<file path="config.mk">
export PLATFORM = asap7
export DESIGN_NAME = family_selector
export DESIGN_NICKNAME = d
export VERILOG_FILES = /design/src/rtl/family_selector.sv
export SDC_FILE = /design/constraint.sdc
export NUM_CORES = 2
export LEC_CHECK = 0
export BUFFER_PORTS_ARGS = -buffer_cell BUFx2_ASAP7_75t_R
export CAP_MARGIN = 20
export CORE_UTILIZATION = 60
export CORNER = BC
export DETAILED_ROUTE_END_ITERATION = 7
export PLACE_DENSITY = 0.94
export SYNTH_ARGS = -nofsm -noshare
export SYNTH_HDL_FRONTEND = slang
export SYNTH_SLANG_ARGS = --single-unit
export TNS_END_PERCENT = 20
</file>
<file path="constraint.sdc">
# times in ps, capacitances in fF
create_clock -name clk -period 1550 [get_ports clk]
set_clock_uncertainty 20 [all_clocks]
set_input_delay 310 -clock clk [delete_from_list [all_inputs] [get_ports clk]]
set_output_delay 310 -clock clk [all_outputs]
set_load 1 [all_outputs]
</file>
<file path="src/rtl/family_selector.sv">
// Scores every member of a family of closed routes against an external
// synchronous distance ROM and returns the cheapest member as the next parent.
module family_selector #(
    parameter int N_MEMBERS = 5,
    parameter int N_STOPS   = 15,
    parameter int IDX_W     = 5,
    parameter int DIST_W    = 8,
    parameter int COST_W    = 12
) (
    input  logic                                 clk,
    input  logic                                 rst,
    input  logic                                 start,
    input  logic [N_MEMBERS*N_STOPS*IDX_W-1:0]   family,
    output logic [IDX_W-1:0]                     dist_a,
    output logic [IDX_W-1:0]                     dist_b,
    input  logic [DIST_W-1:0]                    dist_data,
    output logic                                 busy,
    output logic [N_STOPS*IDX_W-1:0]             best,
    output logic [COST_W-1:0]                    best_cost,
    output logic                                 done
);

    localparam int ROUTE_W = N_STOPS * IDX_W;
    localparam int FAM_W   = N_MEMBERS * ROUTE_W;
    localparam int LEG_W   = $clog2(N_STOPS + 1);
    localparam int MEM_W   = (N_MEMBERS > 1) ? $clog2(N_MEMBERS) : 1;

    localparam logic [LEG_W-1:0] LAST_LEG    = LEG_W'(N_STOPS);
    localparam logic [LEG_W-1:0] LAST_ISSUE  = LEG_W'(N_STOPS - 1);
    localparam logic [MEM_W-1:0] LAST_MEMBER = MEM_W'(N_MEMBERS - 1);

    typedef enum logic [1:0] {
        IDLE,
        RUN,
        CMP,
        DONE
    } state_t;

    state_t                 state_q, state_d;
    logic [FAM_W-1:0]       fam_q, fam_d;
    logic [MEM_W-1:0]       member_q, member_d;
    logic [LEG_W-1:0]       leg_q, leg_d;
    logic [COST_W-1:0]      acc_q, acc_d;
    logic [COST_W-1:0]      min_q, min_d;
    logic [MEM_W-1:0]       best_idx_q, best_idx_d;
    logic [ROUTE_W-1:0]     best_q, best_d;
    logic [COST_W-1:0]      best_cost_q, best_cost_d;
    logic [IDX_W-1:0]       dist_a_q, dist_a_d;
    logic [IDX_W-1:0]       dist_b_q, dist_b_d;

    logic                   issue;
    logic [ROUTE_W-1:0]     issue_route;
    logic [LEG_W-1:0]       issue_leg;
    logic [LEG_W-1:0]       issue_next;
    logic                   acc_lt_min;

    function automatic logic [IDX_W-1:0] stop_at(input logic [ROUTE_W-1:0] route,
                                                 input logic [LEG_W-1:0]   k);
        return route[k*IDX_W +: IDX_W];
    endfunction

    function automatic logic [ROUTE_W-1:0] route_at(input logic [FAM_W-1:0] fam,
                                                    input logic [MEM_W-1:0] m);
        return fam[m*ROUTE_W +: ROUTE_W];
    endfunction

    always_ff @(posedge clk or posedge rst) begin
        if (rst) begin
            state_q     <= IDLE;
            fam_q       <= '0;
            member_q    <= '0;
            leg_q       <= '0;
            acc_q       <= '0;
            min_q       <= '0;
            best_idx_q  <= '0;
            best_q      <= '0;
            best_cost_q <= '0;
            dist_a_q    <= '0;
            dist_b_q    <= '0;
        end else begin
            state_q     <= state_d;
            fam_q       <= fam_d;
            member_q    <= member_d;
            leg_q       <= leg_d;
            acc_q       <= acc_d;
            min_q       <= min_d;
            best_idx_q  <= best_idx_d;
            best_q      <= best_d;
            best_cost_q <= best_cost_d;
            dist_a_q    <= dist_a_d;
            dist_b_q    <= dist_b_d;
        end
    end

    // The ROM address registers are loaded with the leg that the next cycle
    // owns, so the response arrives while the following leg is in progress.
    always_comb begin
        state_d     = state_q;
        fam_d       = fam_q;
        member_d    = member_q;
        leg_d       = leg_q;
        acc_d       = acc_q;
        min_d       = min_q;
        best_idx_d  = best_idx_q;
        best_d      = best_q;
        best_cost_d = best_cost_q;
        issue       = 1'b0;
        issue_route = '0;
        issue_leg   = '0;
        acc_lt_min  = (acc_q < min_q);

        unique case (state_q)
            IDLE: begin
                if (start) begin
                    state_d     = RUN;
                    fam_d       = family;
                    member_d    = '0;
                    leg_d       = '0;
                    acc_d       = '0;
                    min_d       = '1;
                    best_idx_d  = '0;
                    issue       = 1'b1;
                    issue_route = route_at(family, '0);
                end
            end
            RUN: begin
                if (leg_q != '0) begin
                    acc_d = acc_q + {{(COST_W-DIST_W){1'b0}}, dist_data};
                end
                if (leg_q == LAST_LEG) begin
                    state_d = CMP;
                end else begin
                    leg_d = leg_q + 1'b1;
                    if (leg_q < LAST_ISSUE) begin
                        issue       = 1'b1;
                        issue_route = route_at(fam_q, member_q);
                        issue_leg   = leg_q + 1'b1;
                    end
                end
            end
            CMP: begin
                if (acc_lt_min) begin
                    min_d      = acc_q;
                    best_idx_d = member_q;
                end
                if (member_q < LAST_MEMBER) begin
                    state_d     = RUN;
                    member_d    = member_q + 1'b1;
                    acc_d       = '0;
                    leg_d       = '0;
                    issue       = 1'b1;
                    issue_route = route_at(fam_q, member_q + 1'b1);
                end else begin
                    state_d     = DONE;
                    best_d      = route_at(fam_q, acc_lt_min ? member_q : best_idx_q);
                    best_cost_d = acc_lt_min ? acc_q : min_q;
                end
            end
            DONE: begin
                state_d = IDLE;
            end
            default: begin
                state_d = IDLE;
            end
        endcase

        issue_next = (issue_leg == LAST_ISSUE) ? '0 : issue_leg + 1'b1;
        dist_a_d   = issue ? stop_at(issue_route, issue_leg)  : dist_a_q;
        dist_b_d   = issue ? stop_at(issue_route, issue_next) : dist_b_q;
    end

    assign dist_a    = dist_a_q;
    assign dist_b    = dist_b_q;
    assign busy      = (state_q == RUN) || (state_q == CMP);
    assign done      = (state_q == DONE);
    assign best      = best_q;
    assign best_cost = best_cost_q;

endmodule

</file>
<file path="asap7_excerpts/config.mk">
# From asap7/config.mk (excerpt)
# A value set with ?= is a default, which the design's own settings replace.
export DONT_USE_CELLS          = *x1p*_ASAP7* *xp*_ASAP7*
export DONT_USE_CELLS          += SDF* ICG*
export PLACE_DENSITY ?= 0.60
export MIN_ROUTING_LAYER       ?= M2
export MIN_CLK_ROUTING_LAYER   ?= M4
export MAX_ROUTING_LAYER       ?= M7
</file>
<file path="asap7_excerpts/tech.lef">
# From asap7/lef/asap7_tech_1x_201209.lef (excerpt)
LAYER M2
  TYPE ROUTING ;
  DIRECTION HORIZONTAL ;
  WIDTH 0.018 ;
  PITCH 0.045 0.036 ;
END M2
LAYER M3
  TYPE ROUTING ;
  DIRECTION VERTICAL ;
  PITCH 0.036 ;
  WIDTH 0.018 ;
END M3
LAYER M4
  TYPE ROUTING ;
  DIRECTION HORIZONTAL ;
  PITCH 0.048 ;
  WIDTH 0.024 ;
END M4
LAYER M5
  TYPE ROUTING ;
  DIRECTION VERTICAL ;
  PITCH 0.048 ;
  WIDTH 0.024 ;
END M5
LAYER M6
  TYPE ROUTING ;
  DIRECTION HORIZONTAL ;
  PITCH 0.064 ;
  WIDTH 0.032 ;
END M6
LAYER M7
  TYPE ROUTING ;
  DIRECTION VERTICAL ;
  PITCH 0.064 ;
  WIDTH 0.032 ;
  TYPE ROUTING ;
  DIRECTION VERTICAL ;
END M7
# From asap7/lef/asap7sc7p5t_28_R_1x_220121a.lef (excerpt)
SITE asap7sc7p5t
  CLASS CORE ;
  SIZE 0.054 BY 0.270 ;
END asap7sc7p5t
</file>
<file path="asap7_excerpts/setRC.tcl">
# From asap7/setRC.tcl (excerpt)
# kohm/um and fF/um, for estimates until the routed wires are extracted.
set_layer_rc -layer M2 -resistance 4.62311E-02 -capacitance 1.84542E-01
set_layer_rc -layer M3 -resistance 3.63251E-02 -capacitance 1.53955E-01
set_layer_rc -layer M4 -resistance 2.03083E-02 -capacitance 1.89434E-01
set_layer_rc -layer M5 -resistance 1.93005E-02 -capacitance 1.71593E-01
set_layer_rc -layer M6 -resistance 1.18619E-02 -capacitance 1.76146E-01
set_layer_rc -layer M7 -resistance 1.25311E-02 -capacitance 1.47030E-01
set_wire_rc -signal -resistance 3.23151E-02 -capacitance 1.73323E-01
set_wire_rc -clock -resistance 5.13971E-02 -capacitance 1.44549E-01
</file>
<file path="asap7_excerpts/cells.lib">
/* Parts of the Liberty data used for synthesis and timing (excerpt, values as in the source). It
   holds, for a selection of cell families, the type with the most total area after synthesis. It
   also covers part of the worst setup path after synthesis. Some of that path's arcs have their
   delay table, in full. All files have the units and conditions of the first. Other cells,
   attributes and tables are omitted. */
/* asap7/lib/NLDM/asap7sc7p5t_AO_RVT_FF_nldm_211120.lib.gz */
library (asap7sc7p5t_AO_RVT_FF_nldm_211120) {
  delay_model : table_lookup;
  capacitive_load_unit (1,ff);
  leakage_power_unit : "1pW";
  time_unit : "1ps";
  voltage_unit : "1V";
  nom_temperature : 0;
  nom_voltage : 0.77;
  operating_conditions (PVT_0P77V_0C) {
    process : 1;
    temperature : 0;
    voltage : 0.77;
  }
  lu_table_template (delay_template_7x7_x1) {
    variable_1 : input_net_transition;
    variable_2 : total_output_net_capacitance;
  }
  cell (AO21x1_ASAP7_75t_R) {
    area : 0.08748;
    pin (Y) {
      direction : output;
      function : "(A1 * A2) + (B)";
      timing () {
        related_pin : "A2";
        timing_sense : positive_unate;
        timing_type : combinational;
        cell_rise (delay_template_7x7_x1) {
          index_1 ("5, 10, 20, 40, 80, 160, 320");
          index_2 ("0.72, 1.44, 2.88, 5.76, 11.52, 23.04, 46.08");
          values ( \
            "12.3905, 14.6609, 18.7278, 26.4243, 41.5564, 71.7318, 132", \
            "13.773, 16.0403, 20.1113, 27.8128, 42.9539, 73.1253, 133.401", \
            "15.9433, 18.2661, 22.3658, 30.0145, 45.1426, 75.31, 135.583", \
            "18.6427, 20.9522, 25.113, 32.9493, 48.1292, 78.3025, 138.572", \
            "22.2918, 24.644, 28.7704, 36.5386, 51.8416, 82.3442, 142.557", \
            "26.7957, 29.3292, 33.5759, 41.3537, 56.4963, 86.8103, 147.537", \
            "31.6977, 34.6586, 39.2014, 47.1008, 62.3716, 92.7601, 153.257" \
          );
        }
      }
    }
    pin (A1) {
      direction : input;
      capacitance : 0.620008;
      rise_capacitance : 0.620008;
      fall_capacitance : 0.611597;
    }
    pin (A2) {
      direction : input;
      capacitance : 0.634173;
      rise_capacitance : 0.634173;
      fall_capacitance : 0.634001;
    }
    pin (B) {
      direction : input;
      capacitance : 0.634463;
      rise_capacitance : 0.626818;
      fall_capacitance : 0.634463;
    }
  }
}
/* asap7/lib/NLDM/asap7sc7p5t_INVBUF_RVT_FF_nldm_220122.lib.gz */
library (asap7sc7p5t_INVBUF_RVT_FF_nldm_211120) {
  lu_table_template (delay_template_7x7_x1) {
    variable_1 : input_net_transition;
    variable_2 : total_output_net_capacitance;
  }
  cell (INVx1_ASAP7_75t_R) {
    area : 0.04374;
    pin (Y) {
      direction : output;
      function : "!A";
      timing () {
        related_pin : "A";
        timing_sense : negative_unate;
        timing_type : combinational;
        cell_fall (delay_template_7x7_x1) {
          index_1 ("5, 10, 20, 40, 80, 160, 320");
          index_2 ("0.72, 1.44, 2.88, 5.76, 11.52, 23.04, 46.08");
          values ( \
            "4.69356, 6.37879, 9.72935, 16.3992, 29.7051, 56.2699, 109.458", \
            "5.91043, 7.93671, 11.3697, 17.9746, 31.2557, 57.8164, 110.967", \
            "7.4414, 10.1602, 14.3589, 21.2492, 34.4354, 61.0358, 114.182", \
            "9.35102, 13.0167, 18.6943, 27.2499, 40.9069, 67.4718, 120.526", \
            "11.6061, 16.525, 24.021, 35.6269, 53.035, 80.1167, 133.667", \
            "14.0438, 20.6049, 30.6629, 45.8437, 69.4384, 104.651, 159.314", \
            "15.9662, 24.7547, 38.2493, 58.9832, 90.5531, 137.12, 207.424" \
          );
        }
      }
    }
    pin (A) {
      direction : input;
      capacitance : 0.683716;
      rise_capacitance : 0.683678;
      fall_capacitance : 0.683716;
    }
  }
}
/* asap7/lib/NLDM/asap7sc7p5t_OA_RVT_FF_nldm_211120.lib.gz */
library (asap7sc7p5t_OA_RVT_FF_nldm_211120) {
  lu_table_template (delay_template_7x7_x1) {
    variable_1 : input_net_transition;
    variable_2 : total_output_net_capacitance;
  }
  cell (OA21x2_ASAP7_75t_R) {
    area : 0.10206;
    leakage_power () {
      value : 118.393;
    }
    pin (Y) {
      direction : output;
      function : "(A1 * B) + (A2 * B)";
      timing () {
        related_pin : "A2";
        timing_sense : positive_unate;
        timing_type : combinational;
        cell_rise (delay_template_7x7_x1) {
          index_1 ("5, 10, 20, 40, 80, 160, 320");
          index_2 ("1.44, 2.88, 5.76, 11.52, 23.04, 46.08, 92.16");
          values ( \
            "15.2143, 17.7537, 22.1247, 30.0631, 45.4002, 75.8248, 136.576", \
            "16.5926, 19.1316, 23.4977, 31.4478, 46.7988, 77.2226, 137.975", \
            "19.3188, 21.8512, 26.2193, 34.1652, 49.5141, 79.9477, 140.704", \
            "23.0486, 25.6471, 30.0836, 38.1596, 53.4996, 83.9296, 144.691", \
            "27.9889, 30.6304, 35.08, 43.1209, 58.5988, 89.0958, 149.844", \
            "34.1235, 36.9987, 41.5767, 49.6588, 64.9275, 95.4723, 156.282", \
            "41.4966, 44.7201, 49.645, 57.9895, 73.3779, 103.632, 164.604" \
          );
        }
      }
    }
    pin (A1) {
      direction : input;
      capacitance : 0.618357;
      rise_capacitance : 0.61012;
      fall_capacitance : 0.618357;
    }
    pin (A2) {
      direction : input;
      capacitance : 0.64849;
      rise_capacitance : 0.64849;
      fall_capacitance : 0.648421;
    }
    pin (B) {
      direction : input;
      capacitance : 0.636321;
      rise_capacitance : 0.636321;
      fall_capacitance : 0.629252;
    }
  }
}
/* asap7/lib/NLDM/asap7sc7p5t_SIMPLE_RVT_FF_nldm_211120.lib.gz */
library (asap7sc7p5t_SIMPLE_RVT_FF_nldm_250407) {
  cell (NAND2x1_ASAP7_75t_R) {
    area : 0.08748;
    cell_leakage_power : 73.0228;
    leakage_power () {
      value : 73.0228;
    }
    pin (Y) {
      direction : output;
      function : "(!A) + (!B)";
    }
    pin (A) {
      direction : input;
      capacitance : 1.07898;
      rise_capacitance : 1.07898;
      fall_capacitance : 1.04531;
    }
    pin (B) {
      direction : input;
      capacitance : 1.08055;
      rise_capacitance : 1.07894;
      fall_capacitance : 1.08055;
    }
  }
}
/* asap7/lib/NLDM/asap7sc7p5t_SEQ_RVT_FF_nldm_220123.lib */
library (asap7sc7p5t_SEQ_RVT_FF_nldm_220123) {
  cell (DFFASRHQNx1_ASAP7_75t_R) {
    area : 0.37908;
    leakage_power () {
      value : 190.671;
    }
    pin (QN) {
      direction : output;
      function : "IQN";
    }
    pin (CLK) {
      direction : input;
      capacitance : 0.503152;
      rise_capacitance : 0.503152;
      fall_capacitance : 0.502958;
    }
    pin (D) {
      direction : input;
      capacitance : 0.623429;
      rise_capacitance : 0.623429;
      fall_capacitance : 0.620511;
    }
    pin (RESETN) {
      direction : input;
      capacitance : 0.802909;
      rise_capacitance : 0.802909;
      fall_capacitance : 0.800303;
    }
    pin (SETN) {
      direction : input;
      capacitance : 1.16446;
      rise_capacitance : 1.16211;
      fall_capacitance : 1.16446;
    }
    ff (IQN,IQNN) {
      clear : "!SETN";
      clocked_on : "CLK";
      next_state : "!D";
      preset : "!RESETN";
    }
  }
}
</file>
# The excerpt's cells in the synthesized netlist
# synth_cells_by_type
cell_type,n,total_area_um2
DFFASRHQNx1,508,192.573
OA21x2,570,58.174
NAND2x1,484,42.340
INVx1,325,14.216
AO21x1,110,9.623
types not in the excerpt (41),1664,190.079
all cells,3661,507.005

# Slew, load and delay along the worst setup path after synthesis
# OpenSTA, ideal clock, no wires.
# synth_path_start
kind,input -> register
port_arrival_ps,310.0
# synth_path_arcs
cell_type,arc,edge_in_out,input_transition_ps,fanout,load_cap_fF,arc_delay_ps,t_out_ps
INVx1,A to Y,rise to fall,0.0,1,2.04,6.2,316.2
FAx1,A to CON,fall to rise,10.6,2,2.33,24.0,340.2
FAx1,CI to CON,rise to fall,44.6,2,2.15,27.7,367.9
MAJx2,C to Y,fall to fall,36.8,1,1.08,25.9,393.9
MAJx2,C to Y,fall to fall,8.4,2,2.00,21.4,415.2
MAJx2,C to Y,fall to fall,10.2,1,1.08,20.2,435.5
MAJx2,C to Y,fall to fall,7.9,1,0.92,19.4,454.8
XNOR2x2,B to Y,fall to rise,7.6,2,1.71,21.5,476.3
AO21x1,A2 to Y,rise to rise,9.7,1,0.65,13.5,489.8
OA21x2,A2 to Y,rise to rise,7.7,1,0.62,14.5,504.3
# synth_path_end
t_arrival_ps,504.3
required_time_ps,1515.3
setup_slack_ps,1011.1

==> flow_metrics.env <==
export IMPL_outcome="complete, but fails checks"
export IMPL_failed_checks="max-slew violations"
export IMPL_drive_gt1_share_pct=37.2
export IMPL_max_cap_violations=0
export IMPL_max_slew_worst_pin_slew_ps=389
export IMPL_netlist_area_sq_um=507
export IMPL_instances_no_fill=4658
export IMPL_fin_crit_sh_pct=50.4
export IMPL_grt_first_pass_wirelength_microns=22200
export IMPL_path_class="in -> reg"
export IMPL_critical_path_slowest_cell="OR3x4"
export IMPL_routed_via_density=9.07
export IMPL_setup_tns_ps=0
export IMPL_worstSkewPairLatency_ps=83
export IMPL_synth_xor_area_share_pct=0.477
export IMPL_final_setup_viol_count=0
export IMPL_vias=42261
export IMPL_drt_pass1_iter_count=7
export IMPL_routabilityCongestion=0.607
export IMPL_tritoncts="built"
export IMPL_nFillCells=3931
export IMPL_mostFrequentLayoutCell="OA21x2"
export IMPL_endpoint_kind="register"
export IMPL_antenna_cells_inserted=0
export IMPL_nNetsFinal=4758
export IMPL_most_common_layout_cells="OA21x2 (570), DFFASRHQNx1 (508), TIEHIx1 (508)"
export IMPL_critPathMaxStageDelay_ps=85
export IMPL_post_place_cells=4609
export IMPL_finalMaxSlewViolations=151
export IMPL_critPathBufInv=4
export IMPL_crit_arrival_ps=823
export IMPL_rsz0062_at_grt="false"
export IMPL_buffer_ports_inserted=484
export IMPL_complex_gate_fraction_of_the_synthesized_area_pct=35.6
export IMPL_cts_root_buf="BUFx8"
export IMPL_syn_avg_cell_area_sq_um=0.138
export IMPL_synth_simple_area_share_pct=17.3
export IMPL_async_reset_ff_share_pct=100
export IMPL_totalWireLength_microns=15500
export IMPL_cts_sinks=508
export IMPL_postSynth_topFlopCell="DFFASRHQNx1"
export IMPL_hold_path_cell_count=1
export IMPL_clockBufferDepth=3
export IMPL_synth_seq_cells=508
export IMPL_grt_start_max_net_pins=137
export IMPL_worstSetupStartpointType="primary input"
export IMPL_final_min_clock_period_ps=782
export IMPL_post_synth_inst_count=3661
export IMPL_grtUsageTotal_pct=18.5
export IMPL_cts_hold_buffers=0
export IMPL_hold_path_class="reg -> reg"
export IMPL_power_per_cell_area_mw_per_mm2=6490
export IMPL_routedWlPerCell_microns=3.32
export IMPL_number_of_global_route_vias_before_repair=37143
export IMPL_seq_area_frac_synth_pct=38.0
export IMPL_synth_distinct_cells=46
export IMPL_leakagePower_nw=283
export IMPL_crit_chain="BUFx2 -> INVx3 -> OR3x4 -> BUFx6f -> BUFx6f -> NAND2x1 -> OA21x2"
export IMPL_crit_path_frequent_cell="BUFx6f"
export IMPL_path_max_fanout=136
export IMPL_die_height_microns=31.1
export IMPL_grt_overflow_total=0
export IMPL_rows=107
export IMPL_yosysWarnings=1
export IMPL_ant_nets=0
export IMPL_rr_worst_depth=6
export IMPL_worst_case_headroom_to_the_max_slew_limit_pct=-21.6
export IMPL_remaining_drcs=0
export IMPL_synthAdderAreaFrac_pct=0.262
export IMPL_dp_final_hpwl_microns=10100
export IMPL_max_vdd_ir_drop_mv=2.77
export IMPL_floorplan_die_area_sq_um=965
export IMPL_io_pins=485
export IMPL_timing_final_hold_violations=0
export IMPL_cts_clk_slew_worst_paths_ps=14
export IMPL_cts_buffers=27
export IMPL_start_util_pct=60.5
export IMPL_floorplan_die_width_microns=31.1
export IMPL_post_cts_setup_buffer_count=0
export IMPL_core_sq_um=838
export IMPL_layout_area_overhead_vs_synth_pct=10.6
export IMPL_detailedRoute_firstIterationViolations=1478
export IMPL_synth_comb_area_leader="compound AO/OA/AOI/OAI gates"
export IMPL_critPathRequiredTime_ps=1591
export IMPL_path_delay_family="buffers and inverters"
export IMPL_critical_path_depth=7
export IMPL_peak_clock_frequency_supported_by_timing_ghz=1.28
export IMPL_postCtsResizedCells=0
export IMPL_cts_h_tree_lvls=1
## state kept, by name, summed over array words and instances, names as in the netlist
register	count
fam_q	375
state_q	2
dist_a	5
min_q	12
best_idx_q	3
dist_b	5
best	75
member_q	3
best_cost	12
acc_q	12
leg_q	4
## final cells by class
cell class / count / area, sq um / area share [%]
Clock inverter: 10 / 1.36 / 0.242
Multi-Input combinational cell: 2476 / 273 / 48.6
Tie cell: 508 / 22.2 / 3.96
Tap cell: 268 / 7.81 / 1.39
Timing Repair Buffer: 522 / 39.5 / 7.04
Clock buffer: 39 / 10.2 / 1.82
Inverter: 327 / 14.4 / 2.57
Sequential cell: 508 / 193 / 34.3
## kinds of logic after synthesis
| kind of cell | count (synthesis) |
|---|---|
| buffers and inverters | 676 |
| and+or+nand+nor | 993 |
| DFF | 508 |
| adders and majority gates | 9 |
| other | 1 |
| AOI/OAI and AO/OA | 1459 |
| xor gates and xnor gates | 15 |
## path summary, 6_finish.rpt
check,start,endpoint,slack [ps]
worst max-delay path,start,fam_q[87]$_DFFE_PP0P_,768
worst min-delay path,best_cost[11]$_DFFE_PP0P_,best_cost[11]$_DFFE_PP0P_,21
worst max register to register,state_q[0]$_DFFE_PP0P_,fam_q[87]$_DFFE_PP0P_,908
worst min register to register,best_cost[11]$_DFFE_PP0P_,best_cost[11]$_DFFE_PP0P_,21
max in group asynchronous,rst,fam_q[131]$_DFFE_PP0P_,1021
min in group asynchronous,rst,fam_q[100]$_DFFE_PP0P_,222
## per-layer routing
metal | track usage [%] | wire length, microns | up-vias
M2 | 41.3 | 4120 | 22361
M5 | 5.30 | 781 | 11
M4 | 6.81 | 3160 | 632
M3 | 37.4 | 7380 | 5324
M1 | - | - | 13928
M7 | 0.144 | 15 | -
M6 | 0.187 | 24 | 5
## cells in the mapped netlist (32+ instances only)
| master | n | area [sq um] |
|---|---|---|
| OA21x2 | 570 | 58.2 |
| AO21x1 | 110 | 9.62 |
| OA211x2 | 253 | 29.5 |
| AOI211x1 | 155 | 27.1 |
| BUFx2 | 279 | 20.3 |
| DFFASRHQNx1 | 508 | 193 |
| AND3x1 | 100 | 8.75 |
| INVx1 | 325 | 14.2 |
| AND2x2 | 64 | 5.60 |
| OA31x2 | 81 | 17.7 |
| OR3x1 | 254 | 22.2 |
| NAND2x1 | 484 | 42.3 |
| OAI21x1 | 97 | 11.3 |
| BUFx3 | 39 | 3.41 |
| AO22x1 | 32 | 4.20 |
| AO221x1 | 52 | 7.58 |
## report_power, final
part | leakage (nW) | switching, mW | internal (mW)
clock network | 10.8 | 0.186 | 0.190
registers | 60.1 | 0.244 | 0.781
logic | 212 | 1.15 | 1.09
## metrics by stage
step	hold WS, ps	setup slack [ps]	power [mW]	cell area, sq um	util, %
global placement	21.0	801	3.16	549	65.5
detailed placement	20.4	785	3.19	549	65.6
floorplan	16.9	242	2.95	529	-
global route	21.9	802	3.70	561	66.9
finish	20.9	768	3.64	561	66.9
CTS	20.6	868	3.56	561	66.9
No activity file was read; power rests on OpenSTA's default activity.
